===== config.mk =====
export PLATFORM = ihp-sg13g2
export DESIGN_NAME = tc_9_residue_encoder
export DESIGN_NICKNAME = d
export VERILOG_FILES = /design/src/rtl/tc_9_residue_encoder_pkg.sv /design/src/rtl/tc_9_bin_to_tc.sv /design/src/rtl/tc_9_residue_encoder.sv
export SDC_FILE = /design/constraint.sdc
export NUM_CORES = 1
export LEC_CHECK = 0
export BUFFER_PORTS_ARGS = -buffer_cell sg13g2_buf_2
export CORE_MARGIN = 22
export CORE_UTILIZATION = 57
export CTS_BUF_LIST = sg13g2_buf_16
export CTS_CLUSTER_DIAMETER = 60
export CTS_CLUSTER_SIZE = 6
export DETAILED_ROUTE_END_ITERATION = 8
export GPL_TIMING_DRIVEN = 1
export PLACE_DENSITY = 0.88
export SETUP_SLACK_MARGIN = 0.4
export SKIP_CTS_REPAIR_TIMING = 1
export SYNTH_ARGS = -nofsm -noshare
export SYNTH_HDL_FRONTEND = slang
export SYNTH_SLANG_ARGS = --single-unit

===== constraint.sdc =====
create_clock -name clk -period 1.3 [get_ports clk]
set_clock_uncertainty 0.1 [all_clocks]
set_input_delay 0.26 -clock clk [delete_from_list [all_inputs] [get_ports clk]]
set_output_delay 0.26 -clock clk [all_outputs]
set_load 0.01 [all_outputs]

===== src/rtl/tc_9_residue_encoder_pkg.sv =====
// ============================================================================
// Module : tc9_defs (package)
// Brief  : Shared constants, FSM encoding and binary-to-thermometer helper
//          for the mod-9 RNS channel.
// Rev    : 1.0  initial release
// ============================================================================
`default_nettype none

package tc9_defs;

  localparam int TC9_MOD = 9;
  localparam int TC9_W   = 8;
  localparam int RES_W   = 4;

  typedef enum logic [1:0] {
    IDLE = 2'd0,
    RUN  = 2'd1,
    DONE = 2'd2
  } tc9_state_t;

  // Thermometer bit k is set iff k <= r, so r=0 gives all zeros and r=8 all ones.
  function automatic logic [TC9_W:1] bin_to_tc(input logic [RES_W-1:0] r);
    logic [TC9_W:1] tc;
    tc = '0;
    for (int k = 1; k <= TC9_W; k++) begin
      tc[k] = (r >= RES_W'(k));
    end
    return tc;
  endfunction

endpackage

`default_nettype wire


===== src/rtl/tc_9_bin_to_tc.sv =====
// ============================================================================
// Module : tc_9_bin_to_tc
// Brief  : Combinational 4-bit residue to [8:1] thermometer-code converter.
// Rev    : 1.0  initial release
// ============================================================================
`default_nettype none

module tc_9_bin_to_tc
  import tc9_defs::*;
(
  input  logic [RES_W-1:0] r,
  output logic [TC9_W:1]   tc
);

  for (genvar k = 1; k <= TC9_W; k++) begin : g_tc
    assign tc[k] = (r >= RES_W'(k));
  end

endmodule

`default_nettype wire


===== src/rtl/tc_9_residue_encoder.sv =====
// ============================================================================
// Module : tc_9_residue_encoder
// Brief  : Serial MSB-first binary to mod-9 residue converter with TC-9 and
//          binary residue outputs and a valid/ready handshake on both sides.
// Rev    : 1.0  initial release
// ============================================================================
`default_nettype none

module tc_9_residue_encoder
  import tc9_defs::*;
#(
  parameter int DATA_W = 16
) (
  input  logic              clk,
  input  logic              rst_n,
  input  logic              in_valid,
  output logic              in_ready,
  input  logic [DATA_W-1:0] in_data,
  output logic              out_valid,
  input  logic              out_ready,
  output logic [TC9_W:1]    res_tc,
  output logic [RES_W-1:0]  res_bin
);

  localparam int CNT_W = $clog2(DATA_W + 1);

  tc9_state_t          r_state;
  logic [DATA_W-1:0]   r_shreg;
  logic [RES_W-1:0]    r_res;
  logic [CNT_W-1:0]    r_cnt;
  logic                r_in_ready;
  logic                r_out_valid;
  logic [TC9_W:1]      r_res_tc;
  logic [RES_W-1:0]    r_res_bin;

  logic [4:0]          w_t;
  logic [4:0]          w_t_sub;
  logic [RES_W-1:0]    w_r_next;
  logic [TC9_W:1]      w_tc_next;
  logic                w_last;

  // t = 2r + b never exceeds 17, so a single conditional subtract keeps r in 0..8.
  assign w_t      = {r_res, 1'b0} + {4'd0, r_shreg[DATA_W-1]};
  assign w_t_sub  = w_t - 5'(TC9_MOD);
  assign w_r_next = (w_t >= 5'(TC9_MOD)) ? w_t_sub[RES_W-1:0] : w_t[RES_W-1:0];
  assign w_last   = (r_cnt == CNT_W'(DATA_W - 1));

  tc_9_bin_to_tc u_bin_to_tc (
    .r  (w_r_next),
    .tc (w_tc_next)
  );

  always_ff @(posedge clk) begin
    if (!rst_n) begin
      r_state     <= IDLE;
      r_shreg     <= '0;
      r_res       <= '0;
      r_cnt       <= '0;
      r_in_ready  <= 1'b0;
      r_out_valid <= 1'b0;
      r_res_tc    <= '0;
      r_res_bin   <= '0;
    end else begin
      case (r_state)
        IDLE: begin
          r_in_ready <= 1'b1;
          if (in_valid && r_in_ready) begin
            r_state    <= RUN;
            r_in_ready <= 1'b0;
            r_shreg    <= in_data;
            r_res      <= '0;
            r_cnt      <= '0;
          end
        end
        RUN: begin
          r_res   <= w_r_next;
          r_shreg <= r_shreg << 1;
          r_cnt   <= r_cnt + 1'b1;
          if (w_last) begin
            r_state     <= DONE;
            r_out_valid <= 1'b1;
            r_res_tc    <= w_tc_next;
            r_res_bin   <= w_r_next;
          end
        end
        DONE: begin
          // Result registers stay untouched here so backpressure holds them stable.
          if (out_ready) begin
            r_state     <= IDLE;
            r_out_valid <= 1'b0;
            r_in_ready  <= 1'b1;
          end
        end
        default: begin
          r_state     <= IDLE;
          r_in_ready  <= 1'b0;
          r_out_valid <= 1'b0;
        end
      endcase
    end
  end

  assign in_ready  = r_in_ready;
  assign out_valid = r_out_valid;
  assign res_tc    = r_res_tc;
  assign res_bin   = r_res_bin;

endmodule

`default_nettype wire


==> flow_summary.toml, run 1 <==
[worst_setup_path]
endpoint_kind = "flop"
cp.required_ns = 1.24
crit_arrival_ns = 1.07
rr_worst_depth = 6
path_max_fanout = 4
setup.worst_path.class = "flop to flop"
worstSetupStartpointType = "flop"

[die]
die_w_um = 127
num_rows = 21
start_util = 0.598
io_pins = 34
tapCellCount = 0
die_y_um = 127
dieArea_um2 = 16100
coreArea_um2 = 6550

[clock_network]
tritoncts = "built"
cts_buffers = 9
clk_pin_slew_worst_paths_ns = 0.02
clock_sinks = 40
clockRootBuffer = "buf_16"
clk_latency_ns = 0.16
cts_buffer_depth = 2
htree_levels = 3

[grt]
grt_antenna_before_repair = 0
use_metal3 = 0.0917
grt_pass1_vias = 1902
grt_usage = 0.0659
use_metal2 = 0.183
gr-max-usage-layer = "Metal2"
metal4_usage = 0.00118
grt_max_degree = 9
grt_pass1_wl_um = 11700
overflow = 0

[placement]
gp_congestion = 0.490
dp_slack_ns = 0.109
dpl.hpwl_um = 5110
port_buffers = 33

[logic_synthesis]
synth_seq_cells = 40
syn_area_per_cell_um2 = 16.3
synth_top_cells_by_count = "nor2_1 (49), dfrbpq_1 (40), nor3_1 (27)"
synth_area_um2 = 3920
yosys.cell_count.top_type = "nor2_1"
yosysTopAreaCell = "dfrbpq_1"
synthFlopType = "dfrbpq_1"
synthDistinctLibCells = 31
synth.area.top_cells = "dfrbpq_1 (50%), nor2_1 (9.1%), mux2_1 (7.4%)"
netlist_instances = 240
yosysWarnings = 1
synth_top_area_share = 0.500
seq_area_frac_synth = 0.500

[detailed_routing]
detail-route-antenna-nets = 0
via_count = 2189
drt-metal2-wl_um = 4900
wl_metal4_um = 1080
vias_per_cell = 6.08
route.detailed.drc = 0
routed-wl-metal3_um = 3610
first_pass_iters = 4
wl_per_cell_um = 26.7
drt_wl_total_um = 9600
first_iter_violations = 127

[sta]
setup_tns_ns = 0
post-route-period-util = 0.867
drv_slew = 0
hold_viol_final = 0
drv_fanout = 0
rsz0062_at_grt = "true"
setup_violations = 0
tightest_slew_ns = 0.216
max-slew-margin-rel = 0.914
finalCriticalPeriod_ns = 1.13
max_freq_ghz = 0.887
fin_ws_ns = 0.173

[job]
maxCapViolations = 0

[hold_path]
holdPathStages = 3
hp-class = "input port to flop"

[final_layout]
drive_gt1_frac = 0.306
insertedDiodeCount = 0
area_delta_synth_final_pct = 40.3
layout.nets = 375

[pwr]
irDropWorstVdd_mv = 4.42
p_leak_uw = 0.118
cellPowerDensity_nw_per_um2 = 649

[status]
status = "completed"
[routing by layer]
metal,vias to the layer above,share of wire
Metal1,1045,-
Metal2,993,0.51
Metal3,151,0.38
Metal4,0,0.11
Metal5,-,0
[cell usage in the layout, fill, tap and decap left out, types with 3 or more instances in the layout]
cell type	netlist	layout
tiehi	1	40
nor2_1	49	39
buf_2	5	38
dfrbpq_1	40	32
buf_1	8	31
nor3_2	3	17
mux2_1	16	16
inv_1	8	15
a21oi_1	18	15
nor3_1	27	13
o21ai_1	13	13
nor2_2	1	11
nand3_1	11	11
buf_8	2	10
nand2_1	10	9
buf_16	1	9
dfrbpq_2	0	8
buf_4	2	4
a21oi_2	0	3
a22oi_1	3	3
[report_power, final]
group	internal, uW	switching (uW)	total [uW]
Clock	1020	419	1440
Sequential	1750	29.8	1780
Combinational	162	184	346
Total	2940	633	3570
[final cells by class]
type                            instances  area (um2)
Fill cell                             204        1060
Timing Repair Buffer                   83         864
Clock inverter                          7        38.1
Sequential cell                        40        1970
Clock buffer                            9         408
Multi-Input combinational cell        173        1880
Tie cell                               40         290
Inverter                                8        43.5
[through the flow]
| step | total power (uW) | area (um2) | hold slack (ns) | cells | utilization |
|---|---|---|---|---|---|
| after floorplan | 1980 | 4320 | 0.182 | 279 | - |
| final | 3570 | 5500 | 0.189 | 360 | 0.839 |
| after global placement | 2010 | 4480 | 0.194 | 316 | 0.683 |
| after CTS | 3450 | 4920 | 0.175 | 332 | 0.751 |
| after detailed placement | 2020 | 4480 | 0.190 | 316 | 0.683 |
| after global routing | 3650 | 5500 | 0.187 | 360 | 0.839 |
[worst paths after layout]
kind | startpoint | to | slack, ns
setup / recovery | r_state[0] | r_state[1] | 0.17
hold / removal | in_data[0] | r_shreg[0] | 0.19
setup reg to reg | r_state[0] | r_state[1] | 0.17
hold reg to reg | res_tc[3] | res_tc[3] | 0.20
[worst max-delay path, stage by stage (launching register included)]
cell and delay, ns:
dfrbpq_2 0.20, nor2b_2 0.16, nand4_1 0.20, buf_1 0.11, buf_2 0.08, o21ai_1 0.04, and2_1 0.11
[flip-flops by register name (all words and copies together) (netlist names)]
signal / cells
r_shreg: 16
res_tc: 8
r_cnt: 5
r_res: 4
res_bin: 3
r_state: 2
in_ready: 1
out_valid: 1
[kinds of logic (layout without fill, tap and decap cells)]
| logic type | after synthesis | after routing | synth area share |
|---|---|---|---|
| multiplexers | 16 | 16 | 0.0741 |
| buffers and inverters | 26 | 107 | 0.0686 |
| AND/OR/NAND/NOR | 120 | 120 | 0.264 |
| flip-flops | 40 | 40 | 0.500 |
| AO/OA/AOI/OAI | 35 | 35 | 0.0833 |
| XOR/XNOR | 2 | 2 | 0.00741 |
| other | 1 | 40 | 0.00185 |
Note: power is estimated with default switching activity, not from simulation.
==> run 2, diff against run 1 <==
SETUP_SLACK_MARGIN = not set   (was 0.4)
==> run 2 against run 1 <==
Sequential cell count is the same; clock-buffer cell count is the same; critical path type unchanged; worst hold slack lost 0.0059 ns; via count shrank 15%; largest cell class unchanged; highest routed layer unchanged; cell area shrank 11%; clock power shrank 3%.
==> flow_summary.toml, run 2 (synthesis gave the netlist of run 1 again) <==
[worst_setup_path]
worstSetupStartpointType = "flop"
setup.worst_path.class = "flop to flop"
crit_arrival_ns = 1.11
cp.required_ns = 1.22
path_max_fanout = 7
endpoint_kind = "flop"

[placement]
port_buffers = 33
placedCellCount = 321
dpl.hpwl_um = 5200
gp_congestion = 0.501

[clock_network]
clock_sinks = 40
clockRootBuffer = "buf_16"
tritoncts = "built"
htree_levels = 3
cts_buffers = 9
clk_latency_ns = 0.16
cts_buffer_depth = 2
clk_pin_slew_worst_paths_ns = 0.02

[detailed_routing]
drt_wl_total_um = 6910
via_count = 1866
first_pass_iters = 4
routed-wl-metal3_um = 2840
drt-metal2-wl_um = 3860
wl_metal4_um = 209
first_iter_violations = 139
route.detailed.drc = 0
wl_per_cell_um = 20.9
vias_per_cell = 5.65
detail-route-antenna-nets = 0

[pwr]
p_int_uw = 2860
comb_power_share = 0.072
cellPowerDensity_nw_per_um2 = 694
p_seq_frac = 0.521
clkPwrFrac = 0.407
p_leak_uw = 0.132
irDropWorstVdd_mv = 10.9
switching_share = 0.159
switchingPower_uw = 542

[grt]
grt_pass1_wl_um = 11200
grt_antenna_before_repair = 0
grt_usage = 0.0630
grt_pass1_vias = 1888
grt_max_degree = 9
overflow = 0

[final_layout]
insertedDiodeCount = 0
drive_gt1_frac = 0.164
layout_common_cells = "nor2_1 (49), dfrbpq_1 (40), tiehi (40), buf_2 (37), nor3_1 (27)"
largest-register = "r_shreg"
area_delta_synth_final_pct = 25.3
layout_commonest_cell = "nor2_1"
nFillCells = 306
fin_cells = 330
multiInputGateArea_um2 = 1690
layout.nets = 352
largest_reg_flops = 16
seq_area_um2 = 1960

[die]
io_pins = 34
num_rows = 21
die_w_um = 127
tapCellCount = 0
die_y_um = 127
start_util = 0.598
dieArea_um2 = 16100
coreArea_um2 = 6550

[sta]
drv_slew = 0
max-slew-margin-rel = 0.898
finalCriticalPeriod_ns = 1.19
max_freq_ghz = 0.841
drv_fanout = 0
rsz0062_at_grt = "false"
post-route-period-util = 0.915
setup_tns_ns = 0
hold_viol_final = 0
setup_violations = 0
tightest_slew_ns = 0.257

[job]
maxCapViolations = 0

[status]
status = "completed"

[hold_path]
hp-class = "input port to flop"
[run 2: changes by cell type in the layout (fill, tap and decap cells not counted), sizes merged]
| cell | previous run | this run |
|---|---|---|
| inv | 15 | 8 |
| buf | 92 | 69 |
[run 2: layout make-up]
type | count | share of cell area
Tie cell | 40 | 0.0591
Inverter | 8 | 0.00887
Multi-Input combinational cell | 173 | 0.344
Timing Repair Buffer | 60 | 0.106
Clock buffer | 9 | 0.0832
Sequential cell | 40 | 0.399
[run 2: path summary, 6_finish.rpt]
kind         cells past startpoint  startpoint  slack (ns)          to
min                              2       rst_n        0.18  r_state[1]
min reg2reg                      2  res_bin[0]        0.19  res_bin[0]
max reg2reg                      5    r_cnt[1]        0.11  res_bin[1]
max                              5    r_cnt[1]        0.11  res_bin[1]
[run 2: power by group through the flow]
stage               Sequential, uW  Clock, uW  Combinational [uW]
floorplan                     1780          0                 172
global placement              1780          0                 231
detailed placement            1790          0                 238
CTS                           1770       1400                 242
global route                  1780       1450                 274
finish                        1770       1390                 245
[run 2: through the flow]
step	util	instance area, um2	total power, uW	hold WS [ns]	setup WS (ns)
finish	0.749	4910	3410	0.183	0.111
global route	0.749	4910	3500	0.175	0.0354
CTS	0.748	4900	3420	0.174	0.113
detailed placement	0.686	4490	2020	0.196	0.108
global placement	0.686	4490	2010	0.189	0.118
floorplan	-	4200	1950	0.182	0.182
[run 2: critical path, cell delays in order (launching register included)]
cell	delay [ns]
dfrbpq_1	0.20
and3_1	0.18
and4_1	0.26
buf_2	0.15
nor2_1	0.06
nor3_1	0.11
[run 2: metal layers]
metal   GRT usage  up-vias  share of wire
Metal1          -      989              -
Metal2      0.170      837           0.56
Metal3     0.0903       40           0.41
Metal4    0.00266        0          0.030
Metal5          0        -              0
==> run 3, diff against run 2 <==
CORE_UTILIZATION = 34   (was 57)
PLACE_DENSITY = 0.6   (was 0.88)
==> run 3 against run 2 <==
Clock power about the same; sequential cell count unchanged; via count down 7.1%; clock-buffer cell count unchanged; die area up 42%; critical path depth unchanged.
==> flow_summary.toml, run 3 (synthesis gave the netlist of run 1 again) <==
[pwr]
total_power_uw = 3390
p_leak_uw = 0.425
switchingPower_uw = 536
p_int_uw = 2860
irDropWorstVdd_mv = 10.2
cellPowerDensity_nw_per_um2 = 696
comb_power_share = 0.068
clkPwrFrac = 0.410
switching_share = 0.158
p_seq_frac = 0.523

[die]
start_util = 0.346
tapCellCount = 0
coreArea_um2 = 11300
num_rows = 28
die_y_um = 151
die_w_um = 151
io_pins = 34
dieArea_um2 = 22900

[clock_network]
clock_sinks = 40
clk_latency_ns = 0.16
tritoncts = "built"
cts_buffer_depth = 2
cts_buffers = 9
clockRootBuffer = "buf_16"
clk_pin_slew_worst_paths_ns = 0.02
htree_levels = 3

[sta]
drv_slew = 0
finalCriticalPeriod_ns = 1.18
hold_viol_final = 0
max-slew-margin-rel = 0.908
max_freq_ghz = 0.846
fin_ws_ns = 0.118
setup_tns_ns = 0
tightest_slew_ns = 0.229
drv_fanout = 0
post-route-period-util = 0.909
setup_violations = 0
rsz0062_at_grt = "false"

[worst_setup_path]
setup.worst_path.class = "flop to flop"
critPathSlowestCell = "dfrbpq_1"
crit_chain = "and3_1 > nand4_1 > buf_2 > nor3_2 > a21oi_1"
r2r_start = "r_cnt[1]"
slowest_delay_ns = 0.20
crit_arrival_ns = 1.12
worstSetupStartpointType = "flop"
cp.required_ns = 1.24
rr_worst_depth = 5
endpoint_kind = "flop"
worstReg2RegEnd = "res_tc[2]"
r2r_setup_slack_ns = 0.12
path_max_fanout = 7

[final_layout]
insertedDiodeCount = 0
largest-register = "r_shreg"
layout_commonest_cell = "nor2_1"
area_delta_synth_final_pct = 24.5
final_util = 0.431
layout.nets = 351
layout_common_cells = "nor2_1 (49), dfrbpq_1 (40), tiehi (40), buf_2 (37), nor3_1 (27)"
stdcell_area_um2 = 4880
largest_reg_flops = 16
drive_gt1_frac = 0.158

[placement]
gp_congestion = 0.493
dp_slack_ns = 0.108
placed_area_um2 = 4470
dpl.hpwl_um = 5240
port_buffers = 33

[grt]
grt_usage = 0.0410
grt_max_degree = 9
grt_antenna_before_repair = 0
grt_pass1_wl_um = 10600
overflow = 0
grt_pass1_vias = 1818

[hold_path]
min_to = "r_state[1]"
min_from = "rst_n"
hp-class = "input port to flop"
holdPathStages = 2

[detailed_routing]
drt-metal2-wl_um = 3420
via_count = 1733
wl_metal4_um = 69
first_iter_violations = 70
route.detailed.drc = 0
routed-wl-metal3_um = 3130
first_pass_iters = 4
vias_per_cell = 5.27
drt_wl_total_um = 6620
detail-route-antenna-nets = 0
wl_per_cell_um = 20.1

[status]
status = "completed"

[job]
maxCapViolations = 0
## run 3: per-stage QoR
stage / instances / hold slack, ns
after floorplan: 279 / 0.182
after global placement: 320 / 0.185
after detailed placement: 320 / 0.190
after CTS: 329 / 0.174
after global routing: 329 / 0.180
final: 329 / 0.184
## run 3: cell type report
class,count,area [um2]
fillers,709,6450
repair buffers,59,495
clock buffers,9,408
tie cells,40,290
inverters,8,43.5
flip-flops and latches,40,1960
multi-input cells,173,1680
## run 3: layer usage
| layer | share of wire | track usage | vias up |
|---|---|---|---|
| Metal1 | - | - | 991 |
| Metal2 | 0.52 | 0.0936 | 728 |
| Metal3 | 0.47 | 0.0725 | 14 |
| Metal4 | 0.010 | 0 | 0 |
| Metal5 | 0 | 0 | - |
## run 3: worst max path at each step
stage / start / to / slack (ns) / cells past startpoint
5_1_grt: r_cnt[1] / res_tc[2] / 0.02 / 5
6_report: r_cnt[1] / res_tc[2] / 0.12 / 5
2_1_floorplan: r_state[0] / res_tc[4] / 0.18 / 6
3_5_place_dp: in_valid / r_shreg[11] / 0.11 / 6
3_3_place_gp: r_cnt[1] / res_tc[2] / 0.13 / 5
4_1_cts: r_cnt[1] / res_tc[2] / 0.12 / 5
## run 3: critical path: cells and delay by family (launching register included)
| family | cells | cell delay (ns) |
|---|---|---|
| and+or+nand+nor | 3 | 0.52 |
| AOI/OAI and AO/OA | 1 | 0.09 |
| DFF | 1 | 0.20 |
| buffers and inverters | 1 | 0.16 |
## run 3: power groups by stage
stage | Clock [uW] | Sequential (uW) | Combinational [uW]
after floorplan | 0 | 1780 | 172
final | 1390 | 1770 | 230
after global routing | 1460 | 1780 | 258
after detailed placement | 0 | 1790 | 229
after CTS | 1420 | 1770 | 230
after global placement | 0 | 1790 | 228
